### config.mk
export PLATFORM = ihp-sg13g2
export DESIGN_NAME = encoder25_round_ctrl
export DESIGN_NICKNAME = d
export VERILOG_FILES = /design/src/rtl/encoder25_round_ctrl.sv
export SDC_FILE = /design/constraint.sdc
export NUM_CORES = 1
export LEC_CHECK = 0
export BUFFER_PORTS_ARGS = -buffer_cell sg13g2_buf_2
export CAP_MARGIN = 20
export CORE_MARGIN = 22
export CORE_UTILIZATION = 40
export DETAILED_ROUTE_END_ITERATION = 8
export HOLD_SLACK_MARGIN = 0.12
export PLACE_DENSITY = 0.7
export RECOVER_POWER = 100
export SLEW_MARGIN = 20
export SYNTH_ARGS = -nofsm -noshare
export SYNTH_HDL_FRONTEND = slang
export SYNTH_SLANG_ARGS = --single-unit
### constraint.sdc
create_clock -name clk -period 0.9 [get_ports clk]
set_input_delay 0.27 -clock clk [delete_from_list [all_inputs] [get_ports clk]]
set_output_delay 0.27 -clock clk [all_outputs]
set_load 0.1 [all_outputs]
### src/rtl/encoder25_round_ctrl.sv
// rtl/encoder25_round_ctrl.sv - multi-round sequencer around the combinational encoder25 block

// One encoder round: rotate left by 3, fold in the block shifted down by 5, whiten with a fixed key.
module encoder25 (
    input  logic [24:0] din,
    output logic [24:0] dout
);
    localparam logic [24:0] KEY = 25'h0B5A5C3;

    assign dout = {din[21:0], din[24:22]} ^ {5'b0_0000, din[24:5]} ^ KEY;
endmodule

module encoder25_round_ctrl #(
    parameter int ROUNDS = 4,
    parameter int CW     = 5
) (
    input  logic          clk,
    input  logic          rst,
    input  logic          in_valid,
    input  logic [24:0]   in_data,
    output logic          in_ready,
    input  logic          abort,
    output logic          out_valid,
    output logic [24:0]   out_data,
    input  logic          out_ready,
    output logic          busy,
    output logic [CW-1:0] round_idx
);
    typedef enum logic [1:0] {
        IDLE = 2'd0,
        RUN  = 2'd1,
        DONE = 2'd2
    } state_t;

    localparam logic [CW-1:0] LAST_ROUND = CW'(ROUNDS - 1);

    state_t        state;
    logic [24:0]   block;
    logic [CW-1:0] cnt;
    logic [24:0]   enc_out;

    // The single shared round instance; it always sees the current block.
    encoder25 u_enc (
        .din  (block),
        .dout (enc_out)
    );

    // Control and datapath: reset first, then abort, then the IDLE/RUN/DONE walk.
    always_ff @(posedge clk) begin
        if (rst) begin
            state <= IDLE;
            block <= 25'd0;
            cnt   <= '0;
        end else if (abort) begin
            // The block register is left as it was; only control returns to IDLE.
            state <= IDLE;
            cnt   <= '0;
        end else begin
            case (state)
                IDLE: begin
                    if (in_valid) begin
                        block <= in_data;
                        cnt   <= '0;
                        state <= RUN;
                    end
                end
                RUN: begin
                    block <= enc_out;
                    if (cnt == LAST_ROUND) begin
                        cnt   <= '0;
                        state <= DONE;
                    end else begin
                        cnt <= cnt + CW'(1);
                    end
                end
                DONE: begin
                    if (out_ready) begin
                        state <= IDLE;
                    end
                end
                default: begin
                    state <= IDLE;
                    cnt   <= '0;
                end
            endcase
        end
    end

    // Handshake and status flags come only from the state register (and rst for in_ready).
    assign in_ready  = (state == IDLE) && !rst;
    assign out_valid = (state == DONE);
    assign busy      = (state == RUN) || (state == DONE);
    assign round_idx = (state == RUN) ? cnt : '0;
    assign out_data  = block;
endmodule

==> impl_summary.md, run 1 <==
Run status
The flow ran to the end, but the final reports show violations. The final reports fail on negative setup slack.

Global routing
The first-pass GRT wire length is about 12 mm. The number of antenna violations at the first check in global routing is 0. The Metal2 routing resource usage after global routing is 0.150. In the global route stage, Metal4 resource usage came out at 0.00145. Entering global routing, the biggest net connects 9 pins. For this run, global-route usage on Metal3 was measured as 0.0904. The global-route total usage across every layer is 0.0585. After global routing, the most crowded layer is Metal2. The via count of the first global-routing pass is around 1.9k. The total overflow left after global routing is 0.

Routing
For this run, design rule violations remaining after detail routing come to 0. For this block, the initial DRC count from the detailed router was 76. Summing over every cut layer, the via total after detailed routing is between 1.5k and 2k. The wire length reported by the detailed router is 8.27 mm. The first TritonRoute pass finished after 4 iterations. The per-cell routed wire length is between 20 and 25 microns.

The remaining number of nets flagged by the antenna check after routing is 0. The number of vias per cell after detailed routing is between 5 and 6.

STA
The clock arrives with between 0.003 and 0.004 ns of skew. The minimum clock period is 1.16 ns. The count of pins over their slew limit is 0. Setup repair after global routing could not meet its margin everywhere. The least setup slack across all paths after layout is -0.255 ns.

The final hold violation count is 0. The total of endpoints with negative setup slack in the final report is 34. The max-fanout violation count came to 0.

The worst pin sits at a relative slew slack of 0.926. At the pin with the least slew margin, the transition time is 0.187 ns. The achievable clock frequency is 0.865 GHz.

Dividing the final minimum period by the clock period gives 1.28.

Floorplan
The die extent in x is ~140 microns. The area enclosed by the die boundary is about 0.019 sq mm. The core box area is around 0.009 sq mm. The flow inserted 0 tap cells. The initial standard-cell utilization of the core is 0.405. For this design the top-level I/O count stands at 63. After floorplanning, the core was divided into 25 placement rows.

The die span in y is approximately 140 microns.

Placed design
The placed instance area is approximately 0.0049 sq mm. The instance count after placement with tap cells included is 327. The number of buffers added on ports is slightly above 60. Prior to clock tree synthesis, the placed netlist has a worst setup slack of -0.176 ns. At the end of routability-driven placement, the weighted congestion stood at ~0.53. After legalization and detailed placement, the total HPWL measured around 6.5 mm.

Yosys
The total number of yosys warnings is 1. The mapped cell area is between 0.003 and 0.004 sq mm. By area, the combinational part of the netlist is dominated by simple AND/OR/NAND/NOR gates. The number of different library cells in the post-synthesis netlist is 31. Of the total synthesized cell area, the portion taken by AND, OR, NAND and NOR gates is 0.188. The compound-cell area share of the yosys netlist is 0.141. The most common flop cell mapped by yosys is sg13g2_dfrbpq_1. After synthesis, the mean cell area works out to 17.1 sq um.

The share of the Yosys chip area taken by registers is 0.431. The post-synthesis cell count is 213. The parity-gate share of the synthesized area counting xor and xnor cells is 0.0798. After synthesis the netlist holds a flip-flop and latch count of 32. The fraction of synthesized area in multiplexers is 0.0649.

Clock network
CTS saw 32 sinks. The master cell of the clock root buffer is sg13g2_buf_4. TritonCTS built the clock tree. In this run, CTS created clock tree buffers numbering 9. The buffer depth of the longest clock path is 2. After clock tree synthesis, the clock-pin slew on the worst setup and hold paths is 0.04 ns.

Buffers inserted to repair hold after CTS numbered 0. The clock latency on the worst-skew pair is 0.22 ns. The H-tree was split into 3 levels.

Power and ir drop
The sequential share of power is 0.571. The ratio of total power to cell area is around 660 mW/mm^2. The switching power is between 800 and 900 uW. In this run the static leakage power is ~270 nW.

The combinational group share of total power is 0.233. Of the total power, the share spent switching nets is 0.241. VDD sags by at most approximately 11 mV. Of the total power, the clock network draws 0.196. The internal power is ~2.8 mW.

Final layout
The library cell used most frequently in the layout, excluding fill and tap cells, is sg13g2_buf_2. Excluding fillers, the count of instances in the completed layout stands at ~350. The count of antenna diodes in the layout is 0.

Counting the fill cells in the layout gives between 400 and 500. Relative to the synthesized area, the layout overhead comes to 53.0%. In the final layout, the share of cells above drive strength 1 is 0.428. The library cells used most frequently in the layout, excluding fill and tap cells, are 36 x sg13g2_buf_2, 34 x sg13g2_buf_8, 32 x sg13g2_tiehi. The final net count is 376. The finished cells cover between 0.005 and 0.006 sq mm.

Setup path
The slowest stage of the critical path belongs to the cell sg13g2_dfrbpq_2. The stage delay of the slowest cell on the critical path is roughly 0.2 ns. The top cell family by delay on the critical path is simple AND/OR/NAND/NOR gates. The number of cells on the critical path is 4.

The number of cells on the worst reg-to-reg path is 7. The worst setup path is captured at an output pin. The classification of the worst setup path is flip-flop to output pin. Data on the critical path arrives at its endpoint at around 0.89 ns. The maximum fanout count along the critical path is 8. Traced cell by cell, the critical path runs through nor2b_2 -> buf_8 -> and2_2 -> buf_16. The count of buffering cells on the critical path with inverters included is 2. STA classifies the critical path startpoint as a flip-flop.

STA puts the critical path data required time at ~0.63 ns.

Worst hold path
The type of the most critical hold path is input port to flip-flop. Counting instances, the worst hold path has a depth of 3.

Run
The number of max-cap violations is 0.
## synthesized netlist by cell type (2+ instances only)
| cell type | count | area, sq um |
|---|---|---|
| sg13g2_mux2_1 | 13 | 236 |
| sg13g2_buf_8 | 7 | 165 |
| sg13g2_a221oi_1 | 10 | 145 |
| sg13g2_nor2_1 | 16 | 116 |
| sg13g2_dfrbpq_1 | 32 | 1570 |
| sg13g2_a21oi_1 | 13 | 118 |
| sg13g2_a21oi_2 | 14 | 203 |
| sg13g2_nand2_1 | 27 | 196 |
| sg13g2_buf_4 | 2 | 29.0 |
| sg13g2_nor3_1 | 7 | 63.5 |
| sg13g2_xnor2_1 | 10 | 145 |
| sg13g2_buf_1 | 4 | 29.0 |
| sg13g2_o21ai_1 | 4 | 36.3 |
| sg13g2_xor2_1 | 10 | 145 |
| sg13g2_inv_1 | 13 | 70.8 |
| sg13g2_and2_1 | 7 | 63.5 |
| sg13g2_nand2b_1 | 2 | 18.1 |
| sg13g2_nor3_2 | 3 | 49.0 |
| sg13g2_nand2_2 | 4 | 43.5 |
| sg13g2_nand3b_1 | 2 | 25.4 |
| sg13g2_or2_1 | 3 | 27.2 |
## registers in the layout (all words and copies together), names as in the netlist
register / cells
out_data: 25
state: 2
cnt: 5
## metal layers
| metal | share of wire | wire length [microns] |
|---|---|---|
| Metal5 | 0 | 0 |
| Metal4 | 0.021 | 176 |
| Metal3 | 0.41 | 3370 |
| Metal2 | 0.57 | 4720 |
## stage by stage
stage,TNS (ns),hold slack (ns),total power [mW],utilization
after floorplan,-1.50,0.299,2.66,-
after CTS,-4.32,0.218,3.65,0.596
after detailed placement,-3.45,0.310,2.85,0.546
after global routing,-6.38,0.210,3.80,0.620
final,-4.07,0.229,3.68,0.620
after global placement,-2.92,0.303,2.84,0.546
## power by group through the flow
| stage | Clock [mW] | Sequential (mW) | Combinational [mW] |
|---|---|---|---|
| after CTS | 0.741 | 2.11 | 0.800 |
| after floorplan | 0 | 2.35 | 0.306 |
| final | 0.721 | 2.10 | 0.855 |
| after global placement | 0 | 2.12 | 0.724 |
| after detailed placement | 0 | 2.12 | 0.730 |
| after global routing | 0.795 | 2.11 | 0.901 |
## path summary, 6_finish.rpt
check              start      endpoint  slack (ns)
max             state[0]  round_idx[3]       -0.26
min           in_data[6]   out_data[6]        0.23
max reg2reg     state[0]   out_data[2]       -0.15
min reg2reg  out_data[3]   out_data[3]        0.34
## kinds of logic (layout without fill, tap and decap cells)
kind of cell / count (synthesis) / after routing
muxes: 13 / 13
xor gates and xnor gates: 20 / 20
AOI/OAI and AO/OA: 42 / 42
other: 1 / 32
DFF: 32 / 32
buffers and inverters: 27 / 129
and+or+nand+nor: 78 / 78
## worst register-to-register path, stage delays in order, from the launching register on
cell,delay [ns]
sg13g2_dfrbpq_2,0.20
sg13g2_nor2b_2,0.14
sg13g2_buf_1,0.11
sg13g2_buf_4,0.12
sg13g2_buf_8,0.09
sg13g2_mux2_1,0.17
sg13g2_nand2_2,0.05
sg13g2_a21oi_2,0.06
## timing repair
item / in CTS / in global routing
setup endpoints to repair: 59 / 55
resized for setup: 44 / 24
pin swaps: 2 / 4
setup buffers: 6 / 4
## area by class of cell
cell class / instances / area (sq um) / share of cell area
Sequential cell: 32 / 1590 / 0.287
Tie cell: 32 / 232 / 0.0417
Multi-Input combinational cell: 153 / 1790 / 0.321
Clock buffer: 11 / 145 / 0.0261
Timing Repair Buffer: 105 / 1730 / 0.311
Inverter: 13 / 72.6 / 0.0130
Note: power is estimated with default switching activity, not from simulation.
==> run 2, diff against run 1 <==
Settings changed: SETUP_SLACK_MARGIN set to 0.15, SKIP_CTS_REPAIR_TIMING set to 1.
==> run 2 against run 1 <==
Against the previous run: register-to-register slack improved by 0.05 ns; the flow still finishes with violations (negative setup slack); setup slack improved by 0.014 ns; largest power group unchanged; cell area increased by 20%; critical path type unchanged; flip-flop and latch count unchanged; critical endpoint is now round_idx[2].
==> impl_summary.md, run 2 (synthesis gave the netlist of run 1 again) <==
Power and ir drop
The ratio of total power to cell area is ~600 mW/mm^2. The leakage power summed over all cells is between 200 and 250 nW. The peak supply drop is around 4.9 mV. The total design power is ~4 mW.

Global routing
The via count of the first global-routing pass is 1821. The first-pass GRT wire length is between 10 and 15 mm. The global-route total usage across every layer is 0.0570. The overall overflow remaining after global route is 0. The pin count of the biggest net entering global routing is 9.

The number of antenna violations at the first check in global routing is 0.

Floorplan
During tapcell insertion the tool placed 0 well taps. From bottom edge to top edge, the die measures 139 microns. Pin placement for this block handled 63 I/O pins. After floorplanning, the core was sized to cover ~0.009 sq mm.

The initial standard-cell utilization of the core is 0.405. The initialized floorplan defines 25 standard-cell rows. In this run the horizontal extent of the chip is ~140 microns.

The die covers ~0.019 sq mm.

Routing
The number of vias per cell after detailed routing is between 5 and 6. The per-cell routed wire length is around 25 microns. The number of DRC violations after detailed-routing iteration 0 is approximately 130. The via count of the routed design is 2016.

The final routed DRC violation total is 0. In this run the remaining antenna-violating nets after routing total 0. The iteration count of the initial detailed-routing pass is 4.

The wire length reported by the detailed router is approximately 9.8 mm.

Setup path
The arrival time of data at the critical path endpoint is around 0.87 ns. STA puts the critical path data required time at between 0.6 and 0.7 ns. In this run the critical register-to-register path is launched from state[0]. The worst setup path is launched from a flip-flop. The worst register-to-register path has a depth of 7.

The classification of the worst setup path is flip-flop to output pin. The setup check on the worst reg-to-reg path leaves a slack of -0.10 ns. The endpoint of the most critical register-to-register path is out_data[12].

The launching element of the worst setup path is state[0]. The kind of capture point of the worst setup path is an output pin. The worst setup path endpoint is round_idx[2].

Along the worst path, the maximum fanout reaches 8.

Clock network
The clock passes through at most 2 buffers. The number of sinks on the clock net is 32. The H-tree level count is 3.

CTS placed an instance of sg13g2_buf_4 at the clock tree root. The number of CTS-inserted buffers is 9. TritonCTS built the clock tree. The clock reaches the later pin of the worst-skew pair after 0.22 ns.

The clock edge transition at the registers on the reported setup and hold paths is about 0.04 ns.

Run
The number of max-cap violations is 0.

Final layout
The register with the most flip-flops in the layout has 25 of them. After the last flow step, the layout net total stands at 420. The number of antenna diodes in the final layout is 0. The library cell used most frequently in the layout, excluding fill and tap cells, is sg13g2_buf_1. The finished layout holds 391 standard cells, fillers aside. The area growth from synthesis to layout is 83.5%. The layout has ~340 filler cells. Leaving out fill and tap cells, the most frequent cells in the layout are 63 x sg13g2_buf_1, 37 x sg13g2_buf_2, 34 x sg13g2_buf_16. The final instance area is ~0.0067 sq mm. Of the cells placed in the final design, the portion with a size suffix greater than 1 is 0.471.

STA
The count of pins over their slew limit is 0. The ratio of final minimum period to clock period is 1.27. Setup violations remaining at the end of the flow were counted as 35. The achievable clock frequency is 0.876 GHz.

Measured against its own limit, the worst slew margin works out to 0.904. On the final layout, the worst clock skew is around 0.0038 ns. Setup repair after global routing could not meet its margin everywhere. The least setup slack across all paths after layout is -0.242 ns. The max-fanout violation count is 0.

The final hold violation count is 0. For the pin with the worst max-slew slack, the measured transition is roughly 0.24 ns. The minimum clock period is about 1.1 ns.

Placed design
The placer congestion estimate is between 0.5 and 0.6. The instance count after placement with tap cells included is ~330. During placement, the flow inserted port buffers numbering 62. Detailed placement ended at an HPWL of ~6.4 mm. Summing all placed instances gives a cell area of ~0.005 sq mm.

Worst hold path
The min-delay analysis places its worst path in the category input port to flip-flop.

Run status
The checks that failed: negative setup slack. The run finished, with violations left.
run 2: metrics by stage:
| step | hold slack (ns) | util | TNS (ns) | setup WS (ns) |
|---|---|---|---|---|
| detailed placement | 0.303 | 0.564 | -1.95 | -0.119 |
| global placement | 0.300 | 0.564 | -1.60 | -0.109 |
| CTS | 0.221 | 0.581 | -3.61 | -0.279 |
| global route | 0.211 | 0.743 | -5.26 | -0.304 |
| finish | 0.232 | 0.743 | -3.51 | -0.242 |
| floorplan | 0.299 | - | -1.50 | -0.314 |
run 2: how the worst min path moves through the flow:
| stage | startpoint | to | slack [ns] | depth (start not counted) |
|---|---|---|---|---|
| after global placement | out_data[2] | out_data[2] | 0.30 | 2 |
| after global routing | in_data[13] | out_data[13] | 0.21 | 3 |
| after CTS | in_data[13] | out_data[13] | 0.22 | 3 |
| after detailed placement | out_data[3] | out_data[3] | 0.30 | 2 |
| final | in_data[13] | out_data[13] | 0.23 | 3 |
| after floorplan | cnt[4] | cnt[4] | 0.30 | 2 |
run 2: layout make-up:
cell class,instances,area (sq um),share of cell area
flip-flops and latches,32,1620,0.242
tie cells,32,232,0.0348
multi-input cells,153,1860,0.279
repair buffers,149,2740,0.410
clock buffers,12,152,0.0228
inverters,13,72.6,0.0109
run 2: critical path: stages, from the launching register on:
cell,delay [ns]
sg13g2_dfrbpq_2,0.21
sg13g2_nor2b_2,0.13
sg13g2_buf_8,0.09
sg13g2_and2_2,0.13
sg13g2_buf_16,0.10
run 2: where the power goes:
group | internal, mW | total [mW] | switching, mW
Combinational | 0.579 | 1.15 | 0.569
Sequential | 2.04 | 2.11 | 0.0750
Clock | 0.403 | 0.753 | 0.350
Total | 3.02 | 4.01 | 0.995
run 2: per-layer routing:
metal   vias up  global-route usage  wire, microns
Metal4        0                   0            114
Metal5        -                   0              0
Metal1     1067                   -              -
Metal3       26              0.0912           4120
Metal2      923               0.143           5610
==> run 3, diff against run 2 <==
Settings changed: ABC_AREA set to 1, CAP_MARGIN 20 to 10.
==> run 3 against run 2 <==
Against the previous run: the run still ends with negative setup slack unresolved; clock-buffer cell count fell by 1; cell area rose by 7.4%; combinational power rose by 12%; critical path type is now flip-flop to flip-flop; critical endpoint is now out_data[19]; largest power group unchanged.
==> impl_summary.md, run 3 <==
Final layout
The final layout contains 508 nets. The most common library cell in the layout ignoring fill and taps is sg13g2_buf_1. The finished layout holds around 480 standard cells, fillers aside. The area added between synthesis and finish is 89.1%. In the layout the commonest cells are 79 x sg13g2_buf_1, 42 x sg13g2_nand2_1, 38 x sg13g2_buf_16. In the final layout, the share of cells above drive strength 1 is 0.421.

After filler insertion, the fill cell instance count of the layout stands at ~330. The number of flip-flops in the largest register is 25. The count of antenna diodes in the layout is 0.

Routing
Using the TritonRoute via totals, the vias-per-cell ratio works out to 5.37. For this block, the via count after detailed routing is between 2k and 3k. For this block, the routed nets add up to approximately 12 mm of wire. In the routed design, unresolved DRC markers number 0. After the first detailed-routing iteration, the DRC count stood at around 180. The pre-antenna-repair detailed-routing pass consisted of 4 iterations.

Once detail routing completed, the nets flagged for antenna violations numbered 0. After detailed routing, the average wire length per cell comes to ~25 microns.

Power and ir drop
The ratio of total power to cell area is 582 mW/mm^2. The internal power is about 3.1 mW. The worst-case IR drop observed on VDD is around 6.6 mV.

The switching power is 1.12 mW. The share of total power dissipated in combinational logic is 0.308. Summed over all cells, the static leakage comes to about 230 nW. The share of total power dissipated in the clock network is 0.180. Of the total power, registers draw 0.511. The switching share of power is 0.268.

Floorplan
The number of tapcells is 0. In this run the count of I/O pins placed on the die edge is between 60 and 70. The die is 141 microns wide. The floorplan step set the die height to between 100 and 150 microns. The core region is about 0.0092 sq mm. The floorplan has 25 rows. The area enclosed by the die boundary is approximately 0.02 sq mm. For this configuration, the core starts out at a cell density of 0.413.

Yosys
Summing every instance area after synthesis gives about 0.0038 sq mm. The area share of the leading cell type in the synthesized netlist is 0.414. The mean cell area of the mapped netlist is roughly 13 sq um. The total number of yosys warnings is 1.

By area the synthesized netlist is led by sg13g2_dfrbpq_1 41%, sg13g2_nand2_1 13%, sg13g2_a21oi_1 8.6%, sg13g2_o21ai_1 6.9%, sg13g2_nor2_1 5.7%. Of the total synthesized cell area, the portion taken by XOR and XNOR cells is 0. After technology mapping, the gate count stands at approximately 280. The library cell with the largest summed area after synthesis is sg13g2_dfrbpq_1. The fraction of synthesized area in multiplexers is 0. Counting instances in the post-synthesis netlist gives the leading cell types as 69 x sg13g2_nand2_1, 36 x sg13g2_a21oi_1, 32 x sg13g2_dfrbpq_1, 30 x sg13g2_nor2_1, 29 x sg13g2_o21ai_1. The compound-cell area share of the yosys netlist is 0.156. The most common flop cell mapped by yosys is sg13g2_dfrbpq_1. For this run, the register share of the synthesized area comes to 0.414. After synthesis the netlist holds a flip-flop and latch count of 32.

Synthesis instantiated 24 different standard cells from the library. The dominant cell by count in the synthesized netlist is sg13g2_nand2_1. By area, the combinational part of the netlist is dominated by simple AND/OR/NAND/NOR gates. Of the total synthesized cell area, the portion taken by AND, OR, NAND and NOR gates is 0.319.

Setup path
The worst setup path endpoint is out_data[19]. The endpoint of the most critical register-to-register path is out_data[19]. In this run the critical register-to-register path is launched from state[1]. For the worst setup path, the data required time is approximately 0.99 ns. The arrival time of data at the critical path endpoint is 1.25 ns. The worst setup path is launched from a flip-flop. The worst register-to-register path has a setup slack of -0.26 ns. The kind of capture point of the worst setup path is a flip-flop. The critical path is of the flip-flop to flip-flop type. The maximum fanout count along the critical path is 7.

The number of cells on the worst reg-to-reg path is 10. The launching element of the worst setup path is state[1].

Global routing
The number of antenna violations at the first check in global routing is 0. In the global route stage, overall resource usage came out at 0.0595. The via count of the first global-routing pass was ~2.1k. The first global-routing pass estimated roughly 13 mm of wire.

The overall overflow remaining after global route is 0. The pin count of the biggest net entering global routing is 9.

Placed design
The number of buffers added on ports is a little over 60. The HPWL after detailed placement is 6.89 mm. The worst slack at placement is -0.102 ns. In this run, placement finished with an instance count of 402. The placer congestion estimate is between 0.4 and 0.5.

STA
Setup repair after global routing could not meet its margin everywhere. The slew at the pin with the worst max-slew slack is approximately 0.19 ns. Setup violations remaining at the end of the flow were counted as 38. The largest clock skew in the final design is 0.00608 ns. Timing would allow up to approximately 0.86 GHz. Of the available clock period, the critical path in the final layout requires 1.29. The minimum clock period is between 1 and 1.5 ns. Once routing completed, OpenROAD measured the worst setup slack at -0.257 ns. The max-fanout violation count was 0. The final hold violation count is 0.

The count of pins over their slew limit came to 0. In this run the tightest slew margin relative to its limit is 0.924.

Clock network
The number of clock buffers added by TritonCTS is 9. The tree is rooted in a sg13g2_buf_4. The number of sinks on the clock net is 32.

The H-tree was split into 3 levels. The buffer depth of the longest clock path is 2. The clock edge transition at the registers on the reported setup and hold paths is roughly 0.040 ns. TritonCTS built the clock tree. The clock reaches the later pin of the worst-skew pair after 0.22 ns.

Run status
The run finished, with violations left. The final reports fail on negative setup slack.

Run
The number of max-cap violations is 0.

Worst hold path
The number of instances on the worst hold path is 3. The min-delay analysis places its worst path in the category input port to flip-flop.
## run 3: changes by cell type in the layout (fill, tap and decap cells not counted), moves of 12 or more
cell	before	now
sg13g2_nand2_1	12	42
sg13g2_nand3_1	1	13
sg13g2_mux2_1	13	0
sg13g2_o21ai_1	4	29
sg13g2_buf_1	63	79
sg13g2_nor2_2	5	18
## run 3: layer usage
metal / GRT usage / vias to the layer above / wire length (microns)
Metal4: 0 / 0 / 626
Metal3: 0.0889 / 99 / 4460
Metal1: - / 1296 / -
Metal5: 0 / - / 0
Metal2: 0.158 / 1170 / 6670
## run 3: cells by family after synthesis
logic type,Yosys count
buf+inv,38
other cells,1
compound gates,65
flops,32
simple gates,148
## run 3: worst min-delay path by stage
stage                 from            to  slack [ns]
2_1_floorplan       cnt[4]        cnt[4]        0.26
3_3_place_gp        cnt[2]        cnt[2]        0.28
6_report        in_data[4]   out_data[4]        0.25
5_1_grt        in_data[11]  out_data[11]        0.24
3_5_place_dp        cnt[2]        cnt[2]        0.28
4_1_cts        in_data[17]  out_data[17]        0.24
## run 3: area by class of cell
type                       instances  area [sq um]  area share
timing repair buffer             165          2920       0.407
inverter                          25           158      0.0220
sequential                        32          1610       0.224
tie                               32           232      0.0324
multi-input combinational        213          2110       0.294
clock buffer                      11           145      0.0203
## run 3: power groups by stage
stage	clock, mW	sequential, mW	combinational, mW
after floorplan	0	2.41	0.320
after global placement	0	2.14	0.772
after detailed placement	0	2.14	0.779
after CTS	0.761	2.12	0.783
after global routing	0.830	2.14	1.34
final	0.752	2.13	1.29
## run 3: per-stage QoR
| stage | setup TNS [ns] | hold slack [ns] | utilization | area (sq um) | power (mW) |
|---|---|---|---|---|---|
| finish | -6.56 | 0.247 | 0.782 | 7170 | 4.17 |
| global route | -8.79 | 0.235 | 0.782 | 7170 | 4.31 |
| CTS | -3.25 | 0.241 | 0.578 | 5300 | 3.66 |
| detailed placement | -1.67 | 0.282 | 0.562 | 5150 | 2.92 |
| global placement | -1.12 | 0.279 | 0.562 | 5150 | 2.91 |
| floorplan | -1.68 | 0.264 | - | 4230 | 2.73 |
## run 3: critical path: stages (launching register included)
cell	delay, ns
sg13g2_dfrbpq_2	0.21
sg13g2_inv_4	0.04
sg13g2_buf_1	0.07
sg13g2_buf_1	0.06
sg13g2_buf_1	0.06
sg13g2_buf_1	0.07
sg13g2_nand3b_1	0.06
sg13g2_nand2_2	0.14
sg13g2_buf_8	0.14
sg13g2_a21oi_2	0.09
sg13g2_a21oi_2	0.09
